## src/rtl/spi_master_param.sv

```systemverilog
// spi_master_param: SPI master with a command FIFO, programmable mode, clock
// divider, chip-select setup time and inter-frame gap.
// Optional receive path enabled by defining SPI_MASTER_PARAM_RX_EN.
// All SPI pins and status outputs come straight from flip-flops. Each output
// register is loaded from the next-state values, so it lines up cycle-exactly
// with the FSM state register.
module spi_master_param #(
  parameter int DATA_W     = 16,
  parameter int SS_W       = 16,
  parameter int CLK_DIV    = 20,
  parameter int SETUP_CYC  = 20,
  parameter int END_CYC    = 15,
  parameter int FIFO_DEPTH = 4,
  parameter bit CPOL       = 1'b0,
  parameter bit CPHA       = 1'b0
) (
  input  logic              clk,
  input  logic              rst,
  input  logic              cmd_valid,
  output logic              cmd_ready,
  input  logic [DATA_W-1:0] cmd_data,
  input  logic [SS_W-1:0]   cmd_ss,
  input  logic              hold,
  output logic              spi_sclk,
  output logic              spi_mosi,
  input  logic              spi_miso,
  output logic [SS_W-1:0]   spi_ss_n,
  output logic              busy,
  output logic              rx_valid,
  output logic [DATA_W-1:0] rx_data
);

  localparam int PTR_W  = $clog2(FIFO_DEPTH);
  localparam int CNT_FW = PTR_W + 1;
  localparam int MAX_AB = (SETUP_CYC > END_CYC) ? SETUP_CYC : END_CYC;
  localparam int MAXC   = (MAX_AB > CLK_DIV) ? MAX_AB : CLK_DIV;
  localparam int CYC_W  = (MAXC > 1) ? $clog2(MAXC) : 1;
  localparam int BIT_W  = $clog2(DATA_W);

  typedef enum logic [2:0] {
    ST_IDLE  = 3'd0,
    ST_LOAD  = 3'd1,
    ST_SETUP = 3'd2,
    ST_SHIFT = 3'd3,
    ST_END   = 3'd4
  } state_t;

  state_t             state, state_nx;
  logic [CYC_W-1:0]   cyc, cyc_nx;
  logic               half, half_nx;
  logic [BIT_W-1:0]   bit_cnt, bit_nx;

  logic [DATA_W-1:0]  mem_data [FIFO_DEPTH];
  logic [SS_W-1:0]    mem_ss   [FIFO_DEPTH];
  logic [PTR_W-1:0]   wr_ptr, rd_ptr;
  logic [CNT_FW-1:0]  count, count_nx;
  logic               push, pop;
  logic [DATA_W-1:0]  rd_data;
  logic [SS_W-1:0]    rd_ss;

  logic [DATA_W-1:0]  sreg, sreg_nx;
  logic [SS_W-1:0]    ss_mask, ss_mask_nx;
  logic               sclk_nx, mosi_nx, busy_nx, ready_nx;
  logic [SS_W-1:0]    ss_n_nx;
  logic               lead, trail;

  assign push     = cmd_valid && cmd_ready;
  assign pop      = (state == ST_LOAD);
  assign rd_data  = mem_data[rd_ptr];
  assign rd_ss    = mem_ss[rd_ptr];
  assign count_nx = count + CNT_FW'(push) - CNT_FW'(pop);

  // Command FIFO storage and pointers; a full FIFO never accepts.
  always_ff @(posedge clk or posedge rst) begin
    if (rst) begin
      wr_ptr <= '0;
      rd_ptr <= '0;
      count  <= '0;
      for (int i = 0; i < FIFO_DEPTH; i++) begin
        mem_data[i] <= '0;
        mem_ss[i]   <= '0;
      end
    end else begin
      if (push) begin
        mem_data[wr_ptr] <= cmd_data;
        mem_ss[wr_ptr]   <= cmd_ss;
        wr_ptr           <= wr_ptr + PTR_W'(1);
      end
      if (pop) begin
        rd_ptr <= rd_ptr + PTR_W'(1);
      end
      count <= count_nx;
    end
  end

  // FSM state register with its phase counters.
  always_ff @(posedge clk or posedge rst) begin
    if (rst) begin
      state   <= ST_IDLE;
      cyc     <= '0;
      half    <= 1'b0;
      bit_cnt <= '0;
    end else begin
      state   <= state_nx;
      cyc     <= cyc_nx;
      half    <= half_nx;
      bit_cnt <= bit_nx;
    end
  end

  // Next-state logic: SETUP/END are timed by cyc, SHIFT runs half-periods of CLK_DIV.
  always_comb begin
    state_nx = state;
    cyc_nx   = cyc;
    half_nx  = half;
    bit_nx   = bit_cnt;
    case (state)
      ST_IDLE: begin
        if ((count != '0) && !hold) state_nx = ST_LOAD;
        else                        state_nx = ST_IDLE;
      end
      ST_LOAD: begin
        state_nx = ST_SETUP;
        cyc_nx   = '0;
      end
      ST_SETUP: begin
        if (cyc == CYC_W'(SETUP_CYC - 1)) begin
          state_nx = ST_SHIFT;
          cyc_nx   = '0;
          half_nx  = 1'b0;
          bit_nx   = '0;
        end else begin
          cyc_nx = cyc + CYC_W'(1);
        end
      end
      ST_SHIFT: begin
        if (cyc == CYC_W'(CLK_DIV - 1)) begin
          cyc_nx = '0;
          if (half) begin
            half_nx = 1'b0;
            if (bit_cnt == BIT_W'(DATA_W - 1)) state_nx = ST_END;
            else                               bit_nx   = bit_cnt + BIT_W'(1);
          end else begin
            half_nx = 1'b1;
          end
        end else begin
          cyc_nx = cyc + CYC_W'(1);
        end
      end
      ST_END: begin
        if (cyc == CYC_W'(END_CYC - 1)) begin
          state_nx = ST_IDLE;
          cyc_nx   = '0;
        end else begin
          cyc_nx = cyc + CYC_W'(1);
        end
      end
      default: begin
        state_nx = ST_IDLE;
        cyc_nx   = '0;
        half_nx  = 1'b0;
        bit_nx   = '0;
      end
    endcase
  end

  // Leading edge: entering the active half of an SCLK period; trailing: leaving it.
  assign lead  = (state_nx == ST_SHIFT) && !half_nx && ((state != ST_SHIFT) || half);
  assign trail = (state == ST_SHIFT) && (state_nx == ST_SHIFT) && !half && half_nx;

  // Output logic: next values for the pin, shift and status registers.
  always_comb begin
    if ((state_nx == ST_SHIFT) && !half_nx) sclk_nx = ~CPOL;
    else                                    sclk_nx = CPOL;

    if (pop) ss_mask_nx = rd_ss;
    else     ss_mask_nx = ss_mask;

    if ((state_nx == ST_SETUP) || (state_nx == ST_SHIFT)) ss_n_nx = ~ss_mask_nx;
    else                                                  ss_n_nx = '1;

    sreg_nx = sreg;
    mosi_nx = spi_mosi;
    if (pop) begin
      sreg_nx = rd_data;
      if (CPHA == 1'b0) mosi_nx = rd_data[DATA_W-1];
      else              mosi_nx = 1'b0;
    end else if ((CPHA == 1'b0) && trail) begin
      mosi_nx = sreg[DATA_W-2];
      sreg_nx = {sreg[DATA_W-2:0], 1'b0};
    end else if ((CPHA == 1'b1) && lead) begin
      mosi_nx = sreg[DATA_W-1];
      sreg_nx = {sreg[DATA_W-2:0], 1'b0};
    end else begin
      sreg_nx = sreg;
    end

    busy_nx  = (state_nx != ST_IDLE) || (count_nx != '0);
    ready_nx = (count_nx != CNT_FW'(FIFO_DEPTH));
  end

  // Registered SPI pins and status outputs.
  always_ff @(posedge clk or posedge rst) begin
    if (rst) begin
      spi_sclk  <= CPOL;
      spi_mosi  <= 1'b0;
      spi_ss_n  <= '1;
      busy      <= 1'b0;
      cmd_ready <= 1'b0;
      sreg      <= '0;
      ss_mask   <= '0;
    end else begin
      spi_sclk  <= sclk_nx;
      spi_mosi  <= mosi_nx;
      spi_ss_n  <= ss_n_nx;
      busy      <= busy_nx;
      cmd_ready <= ready_nx;
      sreg      <= sreg_nx;
      ss_mask   <= ss_mask_nx;
    end
  end

`ifdef SPI_MASTER_PARAM_RX_EN
  logic [DATA_W-1:0] rx_sreg, rx_sreg_nx;
  logic              rx_sample, rx_done;

  assign rx_sample = (CPHA == 1'b0) ? lead : trail;
  assign rx_done   = (state == ST_SHIFT) && (state_nx == ST_END);

  // Receive shift-in on the sampling edge.
  always_comb begin
    if (rx_sample) rx_sreg_nx = {rx_sreg[DATA_W-2:0], spi_miso};
    else           rx_sreg_nx = rx_sreg;
  end

  // Receive registers: rx_data updates and rx_valid pulses as SHIFT ends.
  always_ff @(posedge clk or posedge rst) begin
    if (rst) begin
      rx_sreg  <= '0;
      rx_valid <= 1'b0;
      rx_data  <= '0;
    end else begin
      rx_sreg  <= rx_sreg_nx;
      rx_valid <= rx_done;
      if (rx_done) rx_data <= rx_sreg;
      else         rx_data <= rx_data;
    end
  end
`else
  logic unused_miso;
  assign unused_miso = spi_miso;
  assign rx_valid    = 1'b0;
  assign rx_data     = '0;
`endif

endmodule

```

## config.mk

```make
export PLATFORM = ihp-sg13g2
export DESIGN_NAME = spi_master_param
export DESIGN_NICKNAME = d
export VERILOG_FILES = /design/src/rtl/spi_master_param.sv
export SDC_FILE = /design/constraint.sdc
export NUM_CORES = 1
export LEC_CHECK = 0
export ABC_AREA = 1
export BUFFER_PORTS_ARGS = -buffer_cell sg13g2_buf_2
export CORE_UTILIZATION = 45
export DETAILED_ROUTE_END_ITERATION = 16
export GPL_TIMING_DRIVEN = 0
export PLACE_DENSITY = 0.63
export SYNTH_ARGS = -nofsm -noshare
export SYNTH_HDL_FRONTEND = slang
export SYNTH_SLANG_ARGS = --single-unit
```

## constraint.sdc

```tcl
create_clock -name clk -period 12.5 [get_ports clk]
set_clock_uncertainty 0.2 [all_clocks]
set_input_delay 1.25 -clock clk [delete_from_list [all_inputs] [get_ports clk]]
set_output_delay 1.25 -clock clk [all_outputs]
set_load 0.05 [all_outputs]
```

==> reports/metrics.cfg, run 1 <==
[grt]
track_usage=0.0915
grt_pass1_wl_um=54100
grt_pass1_vias=7991
grt_max_degree=17
antenna_found_initial=0
gr-total-overflow=0

[timing]
whs_ns=0.0818
setup_violations=0
period_share=0.190
fin_setup_tns_ns=0
relSlewSlack=0.882
tightestPinTransition_ns=0.296
fmax_mhz=420
rsz0062_at_grt=false
slew_viol_final=0
hold_violations=0
drv_fanout=1
post-route-min-period_ns=2.38

[run]
cap_viol_max_count=0

[critical_path]
regToRegSetupSlack_ns=10.68
crit_fanout=8
crit_required_ns=12.55
cp_data_arrival_time_ns=2.43
crit_path_cell_trace=buf_2 -> nand2_2 -> nor3_1 -> buf_2 -> buf_1 -> buf_1 -> buf_1 -> o21ai_1
crit_cells=8
cp_common_cell=buf_1
critPathLaunchType=input port
r2r-start=state[2]
worstSetupPathType=in -> reg
reg2reg_to=spi_ss_n[4]
endpoint_kind=flip-flop
cpPeakStageDelay_ns=0.24
slowest_stage=buf_1
crit_buf_inv=5
r2r_cells=9
cp_top_family=buffers and inverters

[cells_and_area]
nFillCells=2066
num-nets-final=1303
area_growth_pct=17.1
utilization=0.538
fin_cells=1271
drive_above_1_share=0.111
seqCellArea_mm2=0.00975
antenna_cells=0
multi_input_area_mm2=0.00535

[worst_hold_path]
worstHoldPathCells=2
hp-start=bit_cnt[2]
hp-class=reg -> reg
holdPathEnd=bit_cnt[2]

[power_and_ir_drop]
power.total_w=0.00206
peakVddDrop_mv=1.39
power_per_cell_area_mw_per_mm2=106
total_leakage_power_nw=1150

[synth]
ys_ff_latch=199
ys_seq_area_frac=0.586
synthesis.area_mm2=0.0166
ys_types=27
yosys_warnings=1
synthCells=1049
syn_area_per_cell_um2=15.9

[placement]
finalWeightedCongestion=0.469
portBuffers=55
hpwlAfterDp_um=26400
dp_cells=1215

[outcome]
failed_checks=max-fanout violations
status=complete, but fails checks

[routing]
drc=0
via_per_inst=6.02
postRouteAntennaNets=0
vias=7647
drt_iter0_drc=400
wire_per_inst_um=27.7
drt_first_pass_iters=6
wl_um=35200

[clock_tree]
clock-sinks=199
htreeDepth=5
cts_tree=built
root_buffer=buf_8
cts_buffer_depth=3
cts_setup_buffers=0
clock_latency_ns=0.38
cts_hold_buf=0
ctsResizeCount=0
numCtsBuffers=49
clk_pin_slew_ns=0.03

[floorplan]
die_w_um=227
taps=0
ios=74
core_area_mm2=0.0362
fp.dieArea_mm2=0.0516
rows=50
die_y_um=227
initial_utilization=0.459

-- state kept, by name, summed over array words and instances (netlist names) --
register   cells
mem_data      64
mem_ss        64
spi_ss_n      16
ss_mask       16
sreg          15
cyc            5
bit_cnt        4
count          3
state          3
rd_ptr         2
wr_ptr         2
busy           1
cmd_ready      1
half           1
spi_mosi       1
spi_sclk       1
-- synth_stat cells --
master / n / share of area
and2_1: 1 / 0.00055
a21o_1: 16 / 0.012
nand3_1: 42 / 0.023
buf_1: 58 / 0.025
nor3_2: 3 / 0.0029
nor2_2: 2 / 0.0013
a22oi_1: 1 / 0.00065
dfrbpq_1: 199 / 0.59
buf_4: 2 / 0.0017
nand2_1: 166 / 0.072
nand3b_1: 3 / 0.0023
inv_1: 153 / 0.050
xor2_1: 2 / 0.0017
nor3_1: 8 / 0.0044
xnor2_1: 8 / 0.0070
tielo: 1 / 0.00044
nor2b_1: 6 / 0.0033
nor2_1: 45 / 0.020
buf_2: 17 / 0.0093
o21ai_1: 180 / 0.098
inv_2: 3 / 0.0013
nand2_2: 5 / 0.0033
buf_8: 3 / 0.0043
nand2b_2: 1 / 0.00087
nor2b_2: 1 / 0.00076
nand2b_1: 1 / 0.00055
a21oi_1: 122 / 0.067
-- cells by family (layout without fill, tap and decap cells) --
logic type             Yosys count  in the layout  share of synthesized area
AO/OA/AOI/OAI                  319            319                      0.178
XOR/XNOR                        10             10                    0.00873
buffers and inverters          236            442                     0.0920
flip-flops                     199            199                      0.586
other                            1             17                   0.000436
AND/OR/NAND/NOR                284            284                      0.135
-- power by group --
part	total (W)	switching, W	internal (W)
logic	0.000295	0.000186	0.000108
clock network	0.000576	0.000194	0.000382
registers	0.00119	0.0000483	0.00114
total	0.00206	0.000428	0.00163
-- worst max-delay path by stage --
stage | from | endpoint | slack, ns
finish | cmd_valid | mem_data[34] | 10.12
detailed placement | cmd_valid | mem_data[34] | 9.76
global route | cmd_valid | mem_data[21] | 10.07
global placement | rst | cyc[2] | 6.00
floorplan | rst | bit_cnt[0] | 7.47
CTS | cmd_valid | mem_data[34] | 10.15
-- stage by stage --
stage | setup slack, ns | area, um2
2_1_floorplan | 7.47 | 16700
3_3_place_gp | 6.00 | 17200
3_5_place_dp | 9.76 | 17900
4_1_cts | 10.15 | 19500
5_1_grt | 10.07 | 19500
6_report | 10.12 | 19500
-- metal layers --
metal	vias up	routed length, um	GRT usage
Metal1	3950	-	-
Metal2	3520	18300	0.222
Metal3	173	15700	0.149
Metal4	4	1130	0.00254
Metal5	-	9	0
-- worst reg2reg max path: cells and delay by family (launching register included) --
kind,cells,stage delay (ns)
flip-flops,1,0.22
AND/OR/NAND/NOR,3,0.24
buffers and inverters,5,0.94
AO/OA/AOI/OAI,1,0.09
-- area by class of cell --
| class | count | area share |
|---|---|---|
| flip-flops and latches | 199 | 0.500 |
| multi-input cells | 613 | 0.274 |
| clock buffers | 49 | 0.0772 |
| repair buffers | 150 | 0.0610 |
| inverters | 156 | 0.0439 |
| plain buffers | 80 | 0.0346 |
| tie cells | 17 | 0.00633 |
| clock inverters | 7 | 0.00196 |
-- cell usage in the layout (no fill, tap or decap), types with 36 or more instances in the layout --
cell      instances
buf_1           153
nand2_1         166
a21oi_1         122
nand3_1          42
inv_1           160
buf_8            36
o21ai_1         180
dfrbpq_1        199
buf_2            72
nor2_1           45
No activity file was read; power rests on OpenSTA's default activity.
==> inputs of run 2 (changes only) <==
--- a/config.mk
+++ b/config.mk
@@ -5,12 +5,12 @@
 export SDC_FILE = /design/constraint.sdc
 export NUM_CORES = 1
 export LEC_CHECK = 0
-export ABC_AREA = 1
+export ABC_AREA = 0
 export BUFFER_PORTS_ARGS = -buffer_cell sg13g2_buf_2
 export CORE_UTILIZATION = 45
 export DETAILED_ROUTE_END_ITERATION = 16
 export GPL_TIMING_DRIVEN = 0
-export PLACE_DENSITY = 0.63
+export PLACE_DENSITY = 0.65
 export SYNTH_ARGS = -nofsm -noshare
 export SYNTH_HDL_FRONTEND = slang
 export SYNTH_SLANG_ARGS = --single-unit
==> constraint.sdc (replaced) <==
create_clock -name clk -period 2 [get_ports clk]
set_clock_uncertainty 0.2 [all_clocks]
set_input_delay 0.2 -clock clk [delete_from_list [all_inputs] [get_ports clk]]
set_output_delay 0.2 -clock clk [all_outputs]
set_load 0.05 [all_outputs]
==> run 2 against run 1 <==
Compared with the run above:
- the run still ends with max-fanout violations unresolved
- non-clock buffer count shrank 17
- first-iteration DRC count shrank 37%
- wire length shrank 20%
- combinational power grew to 6.8 times the previous value
==> reports/metrics.cfg, run 2 <==
[synth]
synth.top_cell.area_share=0.604  ; was 0.586
ys_ff_latch=199  ; unchanged
synthTopCellsByArea=dfrbpq_1, mux2_1, mux4_1  ; was dfrbpq_1, o21ai_1, nand2_1
syn_area_per_cell_um2=24.8  ; was 15.9 um2
synthMuxAreaShare=0.238  ; was 0
synthFlopType=dfrbpq_1  ; unchanged
yosys-top-cells-count=dfrbpq_1, mux2_1, mux4_1  ; was dfrbpq_1, o21ai_1, nand2_1
synth-xor-area-share=0.00989  ; was 0.00873
synth_compound_area_frac=0.0382  ; was 0.178
synth_most_common_cell=dfrbpq_1  ; unchanged
yosys_warnings=1  ; unchanged
ys_types=34  ; was 27
yosys.area_share.simple=0.0629  ; was 0.135
synth_area_leader_cell=dfrbpq_1  ; unchanged
synthCells=652  ; was 1049
synth_comb_area_leader=multiplexers  ; was compound AO/OA/AOI/OAI gates
synthesis.area_mm2=0.0161  ; was 0.0166 mm2
ys_seq_area_frac=0.604  ; was 0.586

[worst_hold_path]
worstHoldPathCells=2  ; unchanged
hp-class=reg -> reg  ; unchanged

[floorplan]
die_y_um=224  ; was 227 um
die_w_um=224  ; was 227 um
rows=49  ; was 50
fp.dieArea_mm2=0.0504  ; was 0.0516 mm2
taps=0  ; unchanged
initial_utilization=0.461  ; was 0.459
core_area_mm2=0.0350  ; was 0.0362 mm2
ios=74  ; unchanged

[grt]
grt_max_degree=17  ; unchanged
gr-total-overflow=0  ; unchanged
grt_pass1_vias=6179  ; was 7991
grt_pass1_wl_um=44000  ; was 54100 um
track_usage=0.0750  ; was 0.0915
antenna_found_initial=0  ; unchanged

[cells_and_area]
num-nets-final=911  ; was 1303
utilization=0.552  ; was 0.538
seqCellArea_mm2=0.00975  ; unchanged
multi_input_area_mm2=0.00564  ; was 0.00535 mm2
antenna_cells=0  ; unchanged
layout_commonest_cell=dfrbpq_1  ; unchanged
reg_top3=mem_data (64), mem_ss (64)  ; unchanged
area_growth_pct=19.8  ; was 17.1%
nFillCells=1772  ; was 2066
drive_above_1_share=0.167  ; was 0.111
final_cell_mix=dfrbpq_1, mux2_1, buf_1, buf_2, buf_8  ; was dfrbpq_1, o21ai_1, nand2_1, inv_1, buf_1

[placement]
hpwlAfterDp_um=20700  ; was 26400 um
finalWeightedCongestion=0.511  ; was 0.469
portBuffers=55  ; unchanged
dp_slack_ns=-0.123  ; was 9.76 ns

[critical_path]
cp_data_arrival_time_ns=1.91  ; was 2.43 ns
worstSetupPathType=reg -> reg  ; was in -> reg
crit_required_ns=2.03  ; was 12.55 ns
crit_fanout=8  ; unchanged
r2r_cells=11  ; was 9
crit_path_cell_trace=buf_8 -> buf_1 -> nor2b_2 -> and2_1 -> buf_8 -> buf_2 -> buf_2 -> buf_1 -> and2_1 -> a21oi_1 -> o21ai_1  ; was buf_2 -> nand2_2 -> nor3_1 -> buf_2 -> buf_1 -> buf_1 -> buf_1 -> o21ai_1
cpPeakStageDelay_ns=0.19  ; was 0.24 ns
critPathLaunchType=flip-flop  ; was input port
regToRegSetupSlack_ns=0.12  ; was 10.68 ns
slowest_stage=dfrbpq_1  ; was buf_1
endpoint_kind=flip-flop  ; unchanged

[timing]
post-route-min-period_ns=1.88
fmax_mhz=531
period_share=0.941
hold_violations=0  ; unchanged
relSlewSlack=0.815  ; was 0.882
drv_fanout=1  ; unchanged
setup_violations=0  ; unchanged
tightestPinTransition_ns=0.463  ; was 0.296 ns
finalWorstSetupSlack_ns=0.118  ; was 10.12 ns
slew_viol_final=0  ; unchanged
rsz0062_at_grt=false  ; unchanged

[routing]
drt_iter0_drc=251  ; was 400
route.metal3.wl_um=12600  ; was 15700 um
wire_per_inst_um=31.9  ; was 27.7 um
via_per_inst=6.41  ; was 6.02
route.metal4.wl_um=446  ; was 1130 um
vias=5630  ; was 7647
wl_metal2_um=15100  ; was 18300 um
drc=0  ; unchanged
postRouteAntennaNets=0  ; unchanged
drt_first_pass_iters=4  ; was 6
wl_um=28100  ; was 35200 um

[power_and_ir_drop]
power_per_cell_area_mw_per_mm2=688  ; was 106 mW/mm2
peakVddDrop_mv=20.6  ; was 1.39 mV
total_leakage_power_nw=1140  ; was 1150 nW

[outcome]
failed_checks=max-fanout violations  ; unchanged
status=complete, but fails checks  ; unchanged

[run]
cap_viol_max_count=0  ; unchanged

[clock_tree]
clock_latency_ns=0.37  ; was 0.38 ns
clock-sinks=199  ; unchanged
cts_tree=built  ; unchanged
numCtsBuffers=49  ; unchanged
htreeDepth=5  ; unchanged
cts_buffer_depth=3  ; unchanged
root_buffer=buf_8  ; unchanged
clk_pin_slew_ns=0.03  ; about the same

==> run 2: changes by cell type after synthesis, moves of 32 or more <==
cell | before | now
a21oi_1 | 122 | 28
o21ai_1 | 180 | 25
nor2_1 | 45 | 12
nand2_1 | 166 | 31
mux2_1 | 0 | 145
mux4_1 | 0 | 32
inv_1 | 153 | 29
nand3_1 | 42 | 4
==> run 2: worst paths after layout <==
check / from / end
max: state[0] / sreg[1]
min: sreg[13] / sreg[13]
max reg2reg: state[0] / sreg[1]
min reg2reg: sreg[13] / sreg[13]
max in group asynchronous: rst / spi_ss_n[14]
min in group asynchronous: rst / ss_mask[3]
==> run 2: per-stage QoR <==
stage	total power (W)	cell area, um2	hold slack [ns]	std cells	setup TNS (ns)
after floorplan	0.00918	16300	0.0633	668	0
after global placement	0.00955	16800	0.0729	723	0
after detailed placement	0.00974	17200	0.0763	789	-1.56
after CTS	0.0134	19300	0.0845	879	0
after global routing	0.0138	19400	0.0952	879	0
final	0.0133	19400	0.0847	879	0
==> run 2: power by group <==
part / total (W) / switching [W] / internal, W
logic: 0.00202 / 0.000698 / 0.00132
clock network: 0.00357 / 0.00118 / 0.00238
registers: 0.00771 / 0.000480 / 0.00723
==> run 2: worst max-delay path, delay by kind of cell (launching register included) <==
kind	cells	cell delay, ns
buffers and inverters	6	0.77
AND/OR/NAND/NOR	3	0.44
flip-flops	1	0.19
AO/OA/AOI/OAI	2	0.14
==> run 2: final cells by class <==
cell class,count,area share
Buffer,58,0.0305
Clock buffer,49,0.0777
Clock inverter,7,0.00197
Inverter,29,0.00844
Multi-Input combinational cell,365,0.292
Sequential cell,199,0.504
Tie cell,17,0.00638
Timing Repair Buffer,155,0.0796
==> run 2: cell families (layout without fill, tap and decap cells) <==
logic type | Yosys count | count (layout)
DFF | 199 | 199
other | 1 | 17
buffers and inverters | 87 | 298
AOI/OAI and AO/OA | 64 | 64
and+or+nand+nor | 113 | 113
muxes | 177 | 177
xor gates and xnor gates | 11 | 11
==> run 2: repair_timing <==
| item | in CTS | in global routing |
|---|---|---|
| setup endpoints to repair | 25 | 12 |
| pin swaps | 0 | 0 |
| gates resized for setup | 2 | 2 |
| hold buffers | 34 | 0 |
| cloned | 0 | 0 |
| hold endpoints to repair | 133 | 0 |
| setup buffers | 0 | 0 |
==> run 2: metal layers <==
layer,part of all wire,up-vias,GRT usage
Metal5,0,-,0
Metal4,0.016,0,0.000260
Metal3,0.45,86,0.121
Metal2,0.54,2629,0.186
Metal1,-,2915,-
==> inputs of run 3 (changes only) <==
--- a/config.mk
+++ b/config.mk
@@ -7,10 +7,10 @@
 export LEC_CHECK = 0
 export ABC_AREA = 0
 export BUFFER_PORTS_ARGS = -buffer_cell sg13g2_buf_2
-export CORE_UTILIZATION = 45
+export CORE_UTILIZATION = 50
 export DETAILED_ROUTE_END_ITERATION = 16
 export GPL_TIMING_DRIVEN = 0
-export PLACE_DENSITY = 0.65
+export PLACE_DENSITY = 0.69
 export SYNTH_ARGS = -nofsm -noshare
 export SYNTH_HDL_FRONTEND = slang
 export SYNTH_SLANG_ARGS = --single-unit
==> constraint.sdc (replaced) <==
create_clock -name clk -period 2.14 [get_ports clk]
set_clock_uncertainty 0.2 [all_clocks]
set_input_delay 0.214 -clock clk [delete_from_list [all_inputs] [get_ports clk]]
set_output_delay 0.214 -clock clk [all_outputs]
set_load 0.05 [all_outputs]
==> run 3 against run 2 <==
Compared with the run above:
- final cell count fell by 0.11%
- maximum frequency fell by 4.8%
- sequential cell count did not move
- largest power group unchanged
- total power fell by 6.7%
- count of clock-buffer cells in the layout did not move
- final area fell by 0.10%
- via count fell by 0.64%
- register-to-register slack improved by 0.04 ns
- highest routed layer unchanged
- the run still ends with max-fanout violations unresolved
==> reports/metrics.cfg, run 3 (synthesized netlist as in run 2, its figures left out) <==
[timing]
fmax_mhz=506  ; was 531 MHz
fin_setup_tns_ns=0  ; unchanged
hold_violations=0  ; unchanged
rsz0062_at_grt=false  ; unchanged
tightestPinTransition_ns=0.438  ; was 0.463 ns
setup_violations=0  ; unchanged
relSlewSlack=0.825  ; was 0.815
slew_viol_final=0  ; unchanged
drv_fanout=1  ; unchanged
period_share=0.924  ; was 0.941
whs_ns=0.0257  ; was 0.0847 ns
post-route-min-period_ns=1.98  ; was 1.88 ns

[clock_tree]
root_buffer=buf_8  ; unchanged
cts_setup_buffers=0  ; unchanged
clock_latency_ns=0.37  ; about the same
clock-sinks=199  ; unchanged
cts_buffer_depth=3  ; unchanged
numCtsBuffers=49  ; unchanged
cts_tree=built  ; unchanged
htreeDepth=5  ; unchanged
clk_pin_slew_ns=0.03  ; about the same

[routing]
postRouteAntennaNets=0  ; unchanged
via_per_inst=6.37  ; was 6.41
wire_per_inst_um=31.4  ; was 31.9 um
drc=0  ; unchanged
drt_iter0_drc=265  ; was 251
vias=5594  ; was 5630
drt_first_pass_iters=4  ; unchanged
wl_um=27600  ; was 28100 um

[cells_and_area]
drive_above_1_share=0.165  ; was 0.167
num-nets-final=910  ; was 911
layout_commonest_cell=dfrbpq_1  ; unchanged
antenna_cells=0  ; unchanged
area_growth_pct=19.7  ; was 19.8%
reg_top3=mem_data (64), mem_ss (64)  ; unchanged
final_cell_mix=dfrbpq_1, mux2_1, buf_1, buf_2, buf_8  ; unchanged
final_area_mm2=0.0193  ; was 0.0194 mm2

[grt]
antenna_found_initial=0  ; unchanged
grt_max_degree=17  ; unchanged
track_usage=0.0815  ; was 0.0750
grt_pass1_wl_um=43600  ; was 44000 um
gr-total-overflow=0  ; unchanged
grt_pass1_vias=6176  ; was 6179

[critical_path]
critPathLaunchType=flip-flop  ; unchanged
crit_fanout=8  ; unchanged
worstSetupPathType=reg -> reg  ; unchanged
regToRegSetupSlack_ns=0.16  ; was 0.12 ns
cp_data_arrival_time_ns=2.00  ; was 1.91 ns
crit_required_ns=2.16  ; was 2.03 ns
endpoint_kind=flip-flop  ; unchanged

[floorplan]
initial_utilization=0.508  ; was 0.461
ios=74  ; unchanged
taps=0  ; unchanged
core_area_mm2=0.0318  ; was 0.0350 mm2
fp.dieArea_mm2=0.0461  ; was 0.0504 mm2
die_y_um=215  ; was 224 um
rows=47  ; was 49
die_w_um=215  ; was 224 um

[outcome]
status=complete, but fails checks  ; unchanged
failed_checks=max-fanout violations  ; unchanged

[power_and_ir_drop]
peakVddDrop_mv=9.57  ; was 20.6 mV
total_leakage_power_nw=932  ; was 1140 nW
power_per_cell_area_mw_per_mm2=642  ; was 688 mW/mm2

[placement]
finalWeightedCongestion=0.468  ; was 0.511
hpwlAfterDp_um=20500  ; was 20700 um
portBuffers=55  ; unchanged
placed_area_mm2=0.0172  ; unchanged

[worst_hold_path]
hp-class=in -> reg  ; was reg -> reg

[run]
cap_viol_max_count=0  ; unchanged

run 3: cell count changes in the layout (fill, tap and decap cells not counted):
cell | previous run | this run
buf_1 | 90 | 92
buf_2 | 78 | 76
dlygate4sd3_1 | 34 | 33
run 3: per-layer routing:
| metal | global-route usage | wire length (um) | up-vias |
|---|---|---|---|
| Metal5 | 0 | 0 | - |
| Metal4 | 0.000479 | 410 | 0 |
| Metal3 | 0.133 | 12300 | 49 |
| Metal2 | 0.199 | 14800 | 2630 |
| Metal1 | - | - | 2915 |
run 3: worst max-delay path, cell delays in order (launching register included):
cell and delay [ns]:
dfrbpq_1 0.18, buf_8 0.07, buf_1 0.15, nor2b_2 0.18, and2_1 0.13, buf_8 0.08, buf_1 0.23, buf_2 0.16
buf_1 0.17, and2_1 0.13, a21oi_1 0.04, o21ai_1 0.11
run 3: area by class of cell:
class	instances	area [um2]
buffer	58	590
clock buffer	49	1500
clock inverter	7	38.1
fill	1524	12500
inverter	29	163
multi-input combinational	365	5640
sequential	199	9750
tie	17	123
timing repair buffer	154	1520
run 3: report_power, final:
part / total [W] / internal, W / switching, W
clock: 0.00334 / 0.00223 / 0.00111
combinational: 0.00189 / 0.00124 / 0.000647
sequential: 0.00720 / 0.00676 / 0.000437
total: 0.0124 / 0.0102 / 0.00219
run 3: through the flow:
| step | instances | power [W] | worst slack (ns) | utilization |
|---|---|---|---|---|
| after floorplan | 668 | 0.00858 | 0.645 | - |
| after global placement | 723 | 0.00892 | 0.197 | 0.527 |
| after detailed placement | 789 | 0.00908 | 0.0824 | 0.542 |
| after CTS | 878 | 0.0124 | 0.0702 | 0.608 |
| after global routing | 878 | 0.0128 | 0.0684 | 0.608 |
| final | 878 | 0.0124 | 0.163 | 0.608 |
run 3: what timing repair did:
action / 4_1_cts / 5_1_grt
endpoints found under the setup margin: 0 / 7
hold buffers: 33 / 0
resized for setup: 0 / 2
endpoints found under the hold margin: 132 / 0
run 3: worst paths after layout:
path,start,to,depth (start not counted)
max,state[0],sreg[8],11
min,hold,state[0],5
max reg2reg,state[0],sreg[8],11
min reg2reg,spi_mosi,spi_mosi,2
max in group asynchronous,rst,spi_ss_n[10],7
min in group asynchronous,rst,state[2],4
